### src/rtl/pipe_adder_nbit.sv
// Pipelined WIDTH-bit add/subtract, one CHUNK = WIDTH/STAGES slice resolved per stage; optional signed overflow via PIPE_ADDER_OVF_EN.
// Latency: STAGES cycles from acceptance to out_valid, plus one per stall cycle; sustains one beat per cycle.
// Backpressure: global stall -- all stages hold while out_valid & ~out_ready; in_ready is low for exactly those cycles.
module pipe_adder_nbit #(
    parameter int WIDTH  = 16,
    parameter int STAGES = 4
) (
    input  logic             clk,
    input  logic             rst_n,
    input  logic             in_valid,
    output logic             in_ready,
    input  logic [WIDTH-1:0] a,
    input  logic [WIDTH-1:0] b,
    input  logic             cin,
    input  logic             sub,
    output logic             out_valid,
    input  logic             out_ready,
    output logic [WIDTH-1:0] s,
    output logic             cout,
    output logic             ovf
);

    localparam int CHUNK = WIDTH / STAGES;
    localparam int LAST  = STAGES - 1;

    if ((STAGES < 1) || (STAGES > WIDTH) || (WIDTH % STAGES != 0)) begin : g_bad_params
        $error("pipe_adder_nbit: WIDTH must be divisible by STAGES, STAGES in 1..WIDTH");
    end

    // Per-stage registers: a/bb skew (upper chunks still to add), lower sum chunks, carry.
    logic [WIDTH-1:0] a_q [STAGES];
    logic [WIDTH-1:0] b_q [STAGES];
    logic [WIDTH-1:0] s_q [STAGES];
    logic             c_q [STAGES];
    logic             v_q [STAGES];

    logic [WIDTH-1:0] src_a [STAGES];
    logic [WIDTH-1:0] src_b [STAGES];
    logic [WIDTH-1:0] src_s [STAGES];
    logic             src_c [STAGES];
    logic [WIDTH-1:0] nxt_s [STAGES];
    logic             nxt_c [STAGES];
    logic             ld    [STAGES];
    logic [CHUNK:0]   part;
    logic             adv;

    assign adv      = out_ready | ~v_q[LAST];
    assign in_ready = adv;

    always_comb begin
        part     = '0;
        src_a[0] = a;
        src_b[0] = sub ? ~b : b;
        src_s[0] = '0;
        src_c[0] = sub ? 1'b1 : cin;
        ld[0]    = in_valid & adv;
        for (int k = 1; k < STAGES; k++) begin
            src_a[k] = a_q[k-1];
            src_b[k] = b_q[k-1];
            src_s[k] = s_q[k-1];
            src_c[k] = c_q[k-1];
            ld[k]    = adv & v_q[k-1];
        end
        for (int k = 0; k < STAGES; k++) begin
            part = {1'b0, src_a[k][k*CHUNK +: CHUNK]}
                 + {1'b0, src_b[k][k*CHUNK +: CHUNK]}
                 + {{CHUNK{1'b0}}, src_c[k]};
            nxt_s[k]                   = src_s[k];
            nxt_s[k][k*CHUNK +: CHUNK] = part[CHUNK-1:0];
            nxt_c[k]                   = part[CHUNK];
        end
    end

    always_ff @(posedge clk) begin
        if (!rst_n) begin
            for (int k = 0; k < STAGES; k++) begin
                v_q[k] <= 1'b0;
                a_q[k] <= '0;
                b_q[k] <= '0;
                s_q[k] <= '0;
                c_q[k] <= 1'b0;
            end
        end else begin
            if (adv) begin
                v_q[0] <= in_valid;
                for (int k = 1; k < STAGES; k++) begin
                    v_q[k] <= v_q[k-1];
                end
            end
            // Data only moves with a real beat, so bubbles leave registers untouched.
            for (int k = 0; k < STAGES; k++) begin
                if (ld[k]) begin
                    a_q[k] <= src_a[k];
                    b_q[k] <= src_b[k];
                    s_q[k] <= nxt_s[k];
                    c_q[k] <= nxt_c[k];
                end
            end
        end
    end

    assign out_valid = v_q[LAST];
    assign s         = s_q[LAST];
    assign cout      = c_q[LAST];

`ifdef PIPE_ADDER_OVF_EN
    logic ovf_q;

    always_ff @(posedge clk) begin
        if (!rst_n) begin
            ovf_q <= 1'b0;
        end else if (ld[LAST]) begin
            ovf_q <= (src_a[LAST][WIDTH-1] == src_b[LAST][WIDTH-1])
                   & (nxt_s[LAST][WIDTH-1] != src_a[LAST][WIDTH-1]);
        end
    end

    assign ovf = ovf_q;
`else
    assign ovf = 1'b0;
`endif

endmodule

### config.mk
export PLATFORM = ihp-sg13g2
export DESIGN_NAME = pipe_adder_nbit
export DESIGN_NICKNAME = d
export VERILOG_FILES = /design/src/rtl/pipe_adder_nbit.sv
export SDC_FILE = /design/constraint.sdc
export NUM_CORES = 1
export LEC_CHECK = 0
export ABC_AREA = 1
export BUFFER_PORTS_ARGS = -buffer_cell sg13g2_buf_2
export CAP_MARGIN = 0
export CORE_UTILIZATION = 40
export DETAILED_ROUTE_END_ITERATION = 12
export GPL_ROUTABILITY_DRIVEN = 0
export HOLD_SLACK_MARGIN = 0.1
export PLACE_DENSITY_LB_ADDON = 0.12
export SLEW_MARGIN = 15
export SYNTH_ARGS = -nofsm -noshare
export SYNTH_HDL_FRONTEND = slang
export SYNTH_SLANG_ARGS = --single-unit
### constraint.sdc
create_clock -name clk -period 1.8 [get_ports clk]
set_input_delay 0.18 -clock clk [delete_from_list [all_inputs] [get_ports clk]]
set_output_delay 0.18 -clock clk [all_outputs]
set_load 0.01 [all_outputs]
==> flow_metrics.py, run 1 <==
metrics = {
    "route": {
        "drt-initial-drc-count": 112,
        "drtAntennaViolNets": 0,
        "drt-wirelength-per-cell_um": 18.3,
        "drt_pre_antenna_iters": 4,
        "drt-total-wl_mm": 12.3,
        "vias": 3230,
        "drc_errors": 0,
        "vias_per_cell": 4.79,
    },
    "yosys": {
        "ys_seq_area_share_pct": 58.8,
        "netlist_area_mm2": 0.00800,
        "syn-instance-count": 482,
        "yosysUniqueCellTypes": 23,
        "avgSynthCellArea_um2": 16.6,
        "yosysWarnings": 1,
        "synth-seq-cells": 96,
    },
    "power_and_ir_drop": {
        "p_clk_share_pct": 37.2,
        "switching_share_pct": 15.3,
        "peakVddDrop_mv": 14.1,
        "power_leakage_nw": 652,
        "comb_power_share_pct": 5.1,
        "seqPwrFrac_pct": 57.8,
        "intPower_mw": 4.43,
        "power_density_mw_per_mm2": 516,
        "p_sw_mw": 0.798,
    },
    "floorplanning": {
        "die_y_um": 176,
        "io_pins": 58,
        "dieWidth_um": 176,
        "taps": 0,
        "initial_core_util_pct": 40.5,
        "rows": 37,
        "core-area_mm2": 0.0197,
        "dieArea_mm2": 0.0311,
    },
    "timing": {
        "slew_headroom_pct": 88.7,
        "slew_viol_final": 0,
        "hold_viol_final": 0,
        "finalWorstSetupSlack_ns": 0.418,
        "setup_viol": 0,
        "finalCritPeriodShare_pct": 76.8,
        "fin_crit_ns": 1.38,
        "fin_worst_skew_ns": 0.0118,
        "hold_ws_ns": 0.113,
        "rsz0062_at_grt": "no",
        "tightest_slew_ns": 0.282,
        "drv_fanout": 1,
        "finalSetupTns_ns": 0,
        "clock.fmax_mhz": 724,
    },
    "worst_setup_path": {
        "cp_num_buf_inv": 3,
        "crit_top_cell": "buf_1",
        "rr_startpoint": "v_q[0][3]",
        "cp-start-kind": "flop",
        "crit_chain": "nand2_2 -> nand2_1 -> nor2b_1 -> buf_1 -> buf_1 -> buf_1 -> nand2_1 -> o21ai_1",
        "critPathMaxFanout": 8,
        "critPathRequiredTime_ns": 1.96,
        "cp-end-kind": "flop",
        "worstReg2RegEnd": "a_q[0][9]",
        "crit_type": "flop to flop",
        "worst_path_max_delay_cell": "nor2b_1",
        "r2r_setup_slack_ns": 0.42,
        "cpPeakStageDelay_ns": 0.20,
        "cp_top_family": "buffers and inverters",
        "worst-endpoint-arrival_ns": 1.54,
        "ff2ff_path_depth": 8,
        "cp-startpoint": "v_q[0][3]",
    },
    "finish": {
        "drive_gt1_share_pct": 13.1,
        "final_cells": 674,
        "nFillCells": 1151,
        "num_antenna_cells": 0,
        "seqCellArea_mm2": 0.00470,
        "area_growth_pct": 26.7,
        "fin_nets": 714,
        "layout_commonest_cell": "nand2_1",
        "multi_input_area_mm2": 0.00269,
        "final_cell_mix": "115 x nand2_1, 111 x o21ai_1, 96 x dfrbpq_1, 96 x tiehi, 64 x inv_1",
    },
    "placed_design": {
        "pre_cts_ws_ns": 0.332,
        "place.port_buffers": 56,
        "place_inst": 644,
        "hpwl_mm": 9.76,
    },
    "job": {
        "maxCapViolCount": 0,
    },
    "clocking": {
        "cts.sinks": 96,
        "clk_latency_ns": 0.30,
        "path_clk_slew_ns": 0.03,
        "cts_setup_buffers": 0,
        "cts_tree": "built",
        "cts_max_path_buffers": 2,
        "cts-root-buf": "buf_8",
        "cts_buffers": 17,
        "htreeDepth": 4,
    },
    "min_path": {
        "hp-start": "b[6]",
        "holdPathEnd": "b_q[0][6]",
        "min_path_type": "primary input to flop",
        "holdPathStages": 3,
    },
    "grt": {
        "antenna_found_initial": 0,
        "grt_pass1_wl_mm": 19.9,
        "gr-total-overflow": 0,
        "grt_util_all_layers_pct": 5.69,
        "grt_pass1_vias": 3541,
        "grt_max_degree": 17,
    },
    "outcome": {
        "outcome": "finished, violations left",
        "violations": "max-fanout violations",
    },
}
[cells by family (layout without fill, tap and decap cells)]
kind of cell           count (synthesis)  count (layout)  synth area share (%)
AO/OA/AOI/OAI                        135             135                  16.0
AND/OR/NAND/NOR                      147             147                  14.2
other                                  2              97                 0.181
XOR/XNOR                              19              19                  3.45
buffers and inverters                 83             180                  7.37
flip-flops                            96              96                  58.8
[cell usage after synthesis, drive strengths merged]
master	instances	area, um2
nor2b	2	18.1
dfrbpq	96	4700
a21oi	9	81.6
xnor2	2	29.0
inv	66	363
tiehi	1	7.26
buf	17	227
nand2	122	911
xor2	17	247
a21o	15	191
nand3	7	63.5
nand2b	2	18.1
nor2	12	109
tielo	1	7.26
o21ai	111	1010
and2	2	18.1
[worst reg2reg max path: cells and delay by family (launching register included)]
family	cells	stage delay [ns]
DFF	1	0.19
buffers and inverters	3	0.55
and+or+nand+nor	4	0.46
AOI/OAI and AO/OA	1	0.05
[power groups by stage]
| stage | Sequential [mW] | Clock (mW) | Combinational, mW |
|---|---|---|---|
| 3_5_place_dp | 3.05 | 0 | 0.245 |
| 5_1_grt | 3.02 | 2.07 | 0.303 |
| 2_1_floorplan | 3.04 | 0 | 0.182 |
| 6_report | 3.02 | 1.94 | 0.264 |
| 3_3_place_gp | 3.05 | 0 | 0.242 |
| 4_1_cts | 3.02 | 1.98 | 0.262 |
[state kept, by name (all words and copies together) (netlist names)]
| name | cells |
|---|---|
| b_q | 24 |
| v_q | 4 |
| a_q | 24 |
| s_q | 40 |
| c_q | 4 |
[how the worst max path moves through the flow]
stage	to	slack, ns	cells after the start
2_1_floorplan	c_q[0]	0.78	10
3_3_place_gp	a_q[0][10]	0.40	10
3_5_place_dp	a_q[0][9]	0.33	10
4_1_cts	a_q[0][9]	0.39	8
5_1_grt	a_q[0][8]	0.23	8
6_report	a_q[0][9]	0.42	8
[timing repair]
item | 4_1_cts | 5_1_grt
gates resized for setup | 0 | 0
hold buffers | 12 | 1
endpoints found under the hold margin | 12 | 1
[cell type report]
class | instances | share of cell area [%]
Inverter | 66 | 3.58
Sequential cell | 96 | 46.4
Multi-Input combinational cell | 301 | 26.6
Tie cell | 97 | 6.95
Timing Repair Buffer | 97 | 9.11
Clock buffer | 17 | 7.39
[layer usage]
metal   vias up  wire length (um)  track usage, %
Metal2     1319              6230            13.0
Metal3       12              6030            9.98
Metal1     1899                 -               -
Metal5        -                 0               0
Metal4        0                60               0
[per-stage QoR]
stage	area [um2]	utilization (%)	total power [mW]
CTS	10100	51.3	5.27
global placement	9170	46.5	3.29
global route	10100	51.4	5.39
detailed placement	9170	46.5	3.29
floorplan	8690	-	3.22
finish	10100	51.4	5.23
(Power assumes the default switching activity.)
==> run 2: changes to the inputs <==
Clock period 1.8 ns to 1.42 ns, I/O delays scaled along.
==> run 2 against run 1 <==
The run still ends with max-fanout violations unresolved. Sequential power grew 27%. Final cell count grew 1.8%. Setup slack lost 0.18 ns. Critical endpoint is now b_q[0][5]. Highest routed layer unchanged.
==> flow_metrics.py, run 2 (synthesis gave the netlist of run 1 again) <==
metrics = {
    "finish": {
        "fin_nets": 726,
        "layout_top_registers": "s_q: 40 flops, a_q: 24 flops, b_q: 24 flops",
        "num_antenna_cells": 0,
        "drive_gt1_share_pct": 13.7,
        "top_register": "s_q",
        "area_growth_pct": 29.7,
        "final_cells": 686,
        "layout_commonest_cell": "nand2_1",
        "largest_reg_flops": 40,
        "final_util_pct": 52.6,
        "final_cell_mix": "115 x nand2_1, 111 x o21ai_1, 96 x dfrbpq_1, 96 x tiehi, 64 x inv_1",
        "fin_area_mm2": 0.0104,
    },
    "route": {
        "drt-wirelength-per-cell_um": 18.2,
        "metal2_length_mm": 6.30,
        "drt-initial-drc-count": 99,
        "vias_per_cell": 4.81,
        "drt_pre_antenna_iters": 4,
        "wl_metal3_mm": 6.05,
        "drt-total-wl_mm": 12.5,
        "vias": 3300,
        "drtAntennaViolNets": 0,
        "metal4_length_um": 121,
        "drc_errors": 0,
    },
    "worst_setup_path": {
        "critPathRequiredTime_ns": 1.60,
        "critPathMaxFanout": 8,
        "cp_top_family": "simple AND/OR/NAND/NOR gates",
        "cp-start-kind": "flop",
        "crit_chain": "nand2_2 -> nand2_1 -> nor2b_1 -> buf_8 -> buf_2 -> o21ai_1 -> a21oi_1 -> a21o_1",
        "cp_num_buf_inv": 2,
        "worst_path_max_delay_cell": "nor2b_1",
        "cp-end-kind": "flop",
        "crit_type": "flop to flop",
        "worst-endpoint-arrival_ns": 1.36,
        "cpPeakStageDelay_ns": 0.21,
    },
    "floorplanning": {
        "dieWidth_um": 176,
        "die_y_um": 176,
        "rows": 37,
        "taps": 0,
        "core-area_mm2": 0.0197,
        "initial_core_util_pct": 40.5,
        "dieArea_mm2": 0.0311,
        "io_pins": 58,
    },
    "clocking": {
        "htreeDepth": 4,
        "path_clk_slew_ns": 0.03,
        "cts_max_path_buffers": 2,
        "postCtsResizedCells": 0,
        "clk_latency_ns": 0.30,
        "cts-root-buf": "buf_8",
        "cts.sinks": 96,
        "cts_buffers": 17,
        "cts_tree": "built",
    },
    "grt": {
        "gr-total-overflow": 0,
        "antenna_found_initial": 0,
        "grt_max_degree": 17,
        "grt_util_all_layers_pct": 5.82,
        "grt_pass1_wl_mm": 20.8,
        "grt_pass1_vias": 3591,
    },
    "timing": {
        "slew_viol_final": 0,
        "fin_worst_skew_ns": 0.00627,
        "finalWorstSetupSlack_ns": 0.240,
        "setup_viol": 0,
        "finalCritPeriodShare_pct": 83.1,
        "fin_crit_ns": 1.18,
        "hold_viol_final": 0,
        "slew_headroom_pct": 91.2,
        "finalSetupTns_ns": 0,
        "drv_fanout": 1,
        "hold_ws_ns": 0.129,
        "tightest_slew_ns": 0.221,
        "rsz0062_at_grt": "no",
        "clock.fmax_mhz": 847,
    },
    "power_and_ir_drop": {
        "p_total_mw": 6.64,
        "power_density_mw_per_mm2": 640,
        "power_leakage_nw": 642,
        "peakVddDrop_mv": 15.4,
    },
    "placed_design": {
        "place.port_buffers": 56,
        "pre_cts_ws_ns": 0.177,
        "placed_area_mm2": 0.00922,
        "hpwl_mm": 9.79,
        "place_inst": 644,
    },
    "job": {
        "maxCapViolCount": 0,
    },
    "outcome": {
        "outcome": "finished, violations left",
        "violations": "max-fanout violations",
    },
    "min_path": {
        "min_path_type": "primary input to flop",
    },
}
[run 2: final timing paths]
check	startpoint	depth (start not counted)	endpoint	slack [ns]
max	v_q[0][3]	8	b_q[0][5]	0.24
min reg2reg	s_q[0][54]	2	s_q[0][54]	0.28
max reg2reg	v_q[0][3]	8	b_q[0][5]	0.24
min	rst_n	3	v_q[0][3]	0.13
[run 2: metal layers]
metal	track usage, %	share of wire, %	vias to the layer above
Metal5	0	0	-
Metal4	0	0.97	0
Metal3	10.2	49	24
Metal2	13.3	51	1351
Metal1	-	-	1925
[run 2: what timing repair did]
item                      in CTS  in global routing
hold buffers                  25                  0
hold endpoints to repair      25                  0
setup buffers                  0                  0
[run 2: where the power goes]
part	total (mW)	internal (mW)	switching, mW
logic	0.362	0.154	0.208
clock network	2.45	1.68	0.763
registers	3.83	3.80	0.0297
total	6.64	5.64	1.00
[run 2: cell type report]
type                       instances  area [um2]
fill                            1129        9360
sequential                        96        4700
multi-input combinational        301        2690
timing repair buffer             109        1160
clock buffer                      17         749
tie                               97         704
inverter                          66         363
[run 2: worst register-to-register path, stage delays in order, from the launching register on]
cell,delay [ns]
dfrbpq_1,0.19
nand2_2,0.05
nand2_1,0.12
nor2b_1,0.21
buf_8,0.14
buf_2,0.11
o21ai_1,0.06
a21oi_1,0.09
a21o_1,0.09
==> run 3: changes to the inputs <==
Settings changed: ABC_AREA 1 to 0.
Clock period 1.42 ns to 1.2 ns, I/O delays scaled along.
==> run 3 against run 2 <==
The flow still finishes with violations (max-fanout violations). Combinational power increased by 27%. Via count increased by 9.2%. Non-clock buffer count is 34 higher. Core utilization rose by 0.20 points. Count of clock-buffer cells in the layout stayed put. Register-to-register slack worse by 0.10 ns. Setup slack got worse by 0.10 ns. Clock power grew 19%. Sequential share of layout area down 2.5 points. Global-route usage grew 0.21 points. Total power is 19% higher. Largest power group unchanged.
==> flow_metrics.py, run 3 <==
metrics = {
    "power_and_ir_drop": {
        "power_density_mw_per_mm2": 722,
        "peakVddDrop_mv": 9.41,
        "p_total_mw": 7.93,
        "power_leakage_nw": 675,
    },
    "timing": {
        "drv_fanout": 1,
        "hold_ws_ns": 0.110,
        "clock.fmax_mhz": 941,
        "hold_viol_final": 0,
        "setup_viol": 0,
        "finalWorstSetupSlack_ns": 0.137,
        "slew_headroom_pct": 90.1,
        "slew_viol_final": 0,
        "fin_worst_skew_ns": 0.00422,
        "rsz0062_at_grt": "no",
        "fin_crit_ns": 1.06,
        "finalCritPeriodShare_pct": 88.6,
        "tightest_slew_ns": 0.247,
    },
    "clocking": {
        "cts_max_path_buffers": 2,
        "htreeDepth": 4,
        "cts-root-buf": "buf_8",
        "clk_latency_ns": 0.30,
        "cts_tree": "built",
        "path_clk_slew_ns": 0.03,
        "cts.sinks": 96,
        "cts_buffers": 17,
    },
    "route": {
        "metal2_length_mm": 7.48,
        "drt_pre_antenna_iters": 4,
        "vias_per_cell": 4.99,
        "drtAntennaViolNets": 0,
        "drt-initial-drc-count": 99,
        "drt-total-wl_mm": 13.8,
        "drc_errors": 0,
        "drt-wirelength-per-cell_um": 19.1,
        "vias": 3604,
        "wl_metal3_mm": 6.25,
        "metal4_length_um": 47,
    },
    "floorplanning": {
        "dieArea_mm2": 0.0326,
        "rows": 38,
        "core-area_mm2": 0.0208,
        "dieWidth_um": 181,
        "taps": 0,
        "io_pins": 58,
        "die_y_um": 181,
        "initial_core_util_pct": 40.8,
    },
    "worst_setup_path": {
        "critPathMaxFanout": 8,
        "crit_type": "flop to flop",
        "cp-start-kind": "flop",
        "critPathRequiredTime_ns": 1.37,
        "crit_chain": "nand2b_1 -> and2_2 -> nand2_2 -> buf_8 -> buf_1 -> buf_1 -> o21ai_1",
        "crit_top_cell": "buf_1",
        "rr_startpoint": "v_q[0][3]",
        "ff2ff_path_depth": 7,
        "worst-endpoint-arrival_ns": 1.24,
        "cpPeakStageDelay_ns": 0.18,
        "cp_top_family": "simple AND/OR/NAND/NOR gates",
        "worst_path_max_delay_cell": "dfrbpq_1",
        "cp_num_buf_inv": 3,
        "r2r_setup_slack_ns": 0.14,
        "cp-end-kind": "flop",
        "worstReg2RegEnd": "s_q[0][50]",
    },
    "yosys": {
        "synth_comb_area_leader": "simple AND/OR/NAND/NOR gates",
        "synth-seq-cells": 96,
        "netlist_area_mm2": 0.00849,
        "yosys.area_share.xor_xnor_pct": 7.35,
        "synth_mux_area_share_pct": 0.641,
        "synthSimpleGateAreaFrac_pct": 15.2,
        "synth_flop_cell": "dfrbpq_1",
        "syn-instance-count": 505,
        "synth_top_area_share_pct": 55.4,
        "yosys-top-cells-count": "103 x o21ai_1, 96 x dfrbpq_1, 95 x nand3_1, 61 x inv_1, 31 x xnor2_1",
        "avgSynthCellArea_um2": 16.8,
        "yosysMostFrequentCell": "o21ai_1",
        "synth-compound-area-share_pct": 12.8,
        "synth_top_cell_by_area": "dfrbpq_1",
        "ys_seq_area_share_pct": 55.4,
        "yosysWarnings": 1,
        "synth.area.top_cells": "dfrbpq_1 55%, o21ai_1 11%, nand3_1 10%",
        "yosysUniqueCellTypes": 29,
    },
    "job": {
        "maxCapViolCount": 0,
    },
    "min_path": {
        "min_path_type": "primary input to flop",
        "hp-start": "sub",
        "holdPathStages": 3,
        "holdPathEnd": "b_q[0][6]",
    },
    "finish": {
        "drive_gt1_share_pct": 12.7,
        "top_register": "s_q",
        "fin_area_mm2": 0.0110,
        "num_antenna_cells": 0,
        "fin_nets": 762,
        "area_growth_pct": 29.4,
        "largest_reg_flops": 40,
        "layout_commonest_cell": "o21ai_1",
        "final_cell_mix": "103 x o21ai_1, 96 x dfrbpq_1, 96 x tiehi, 95 x nand3_1, 64 x buf_2",
        "layout_top_registers": "s_q: 40 flops, a_q: 24 flops, b_q: 24 flops",
    },
    "outcome": {
        "violations": "max-fanout violations",
        "outcome": "finished, violations left",
    },
    "placed_design": {
        "placed_area_mm2": 0.00979,
        "place.port_buffers": 56,
        "hpwl_mm": 10.8,
        "pre_cts_ws_ns": -0.0364,
    },
    "grt": {
        "grt_pass1_wl_mm": 23.0,
        "grt_max_degree": 17,
        "gr-total-overflow": 0,
        "antenna_found_initial": 0,
        "grt_pass1_vias": 3902,
        "grt_util_all_layers_pct": 6.04,
    },
}
-- run 3: final cells by class --
class,instances,area (um2)
Clock buffer,17,749
Fill cell,1189,9830
Inverter,61,332
Multi-Input combinational cell,308,3060
Sequential cell,96,4700
Tie cell,97,704
Timing Repair Buffer,143,1440
-- run 3: metrics by stage --
step                setup TNS [ns]  std cells  util (%)
finish                           0        722      52.8
global route                     0        722      52.8
CTS                              0        720      52.7
detailed placement          -0.105        677      47.0
global placement                 0        676      47.0
floorplan                        0        600         -
-- run 3: worst max path at each step --
stage               startpoint    endpoint  depth (start not counted)
finish               v_q[0][3]  s_q[0][50]                          7
global route         v_q[0][3]  s_q[0][51]                          7
CTS                  v_q[0][3]  a_q[0][25]                          7
detailed placement   out_ready  s_q[0][50]                          8
global placement          b[0]      c_q[0]                          7
floorplan            v_q[0][3]  s_q[0][48]                          9
-- run 3: repair_timing --
item,4_1_cts,5_1_grt
setup buffers,0,2
hold buffers,26,0
endpoints found under the hold margin,25,0
setup endpoints to repair,3,21
gates resized for setup,1,2
pin swaps,0,1
-- run 3: kinds of logic after synthesis --
logic type	count (synthesis)
multiplexers	3
AO/OA/AOI/OAI	118
AND/OR/NAND/NOR	144
buffers and inverters	99
other	2
XOR/XNOR	43
flip-flops	96
-- run 3: power breakdown --
part | switching [mW] | internal, mW | total [mW]
clock network | 0.930 | 1.99 | 2.92
registers | 0.0553 | 4.49 | 4.55
logic | 0.242 | 0.217 | 0.459
total | 1.23 | 6.70 | 7.93
-- run 3: metal layers --
metal | vias to the layer above | track usage [%] | part of all wire, %
Metal3 | 15 | 9.82 | 45
Metal1 | 2094 | - | -
Metal5 | - | 0 | 0
Metal2 | 1495 | 14.9 | 54
Metal4 | 0 | 0 | 0.34
-- run 3: worst reg2reg max path, stage by stage (launching register included) --
cell and delay (ns):
dfrbpq_1 0.18, nand2b_1 0.06, and2_2 0.16, nand2_2 0.13, buf_8 0.11, buf_1 0.13
buf_1 0.10, o21ai_1 0.07
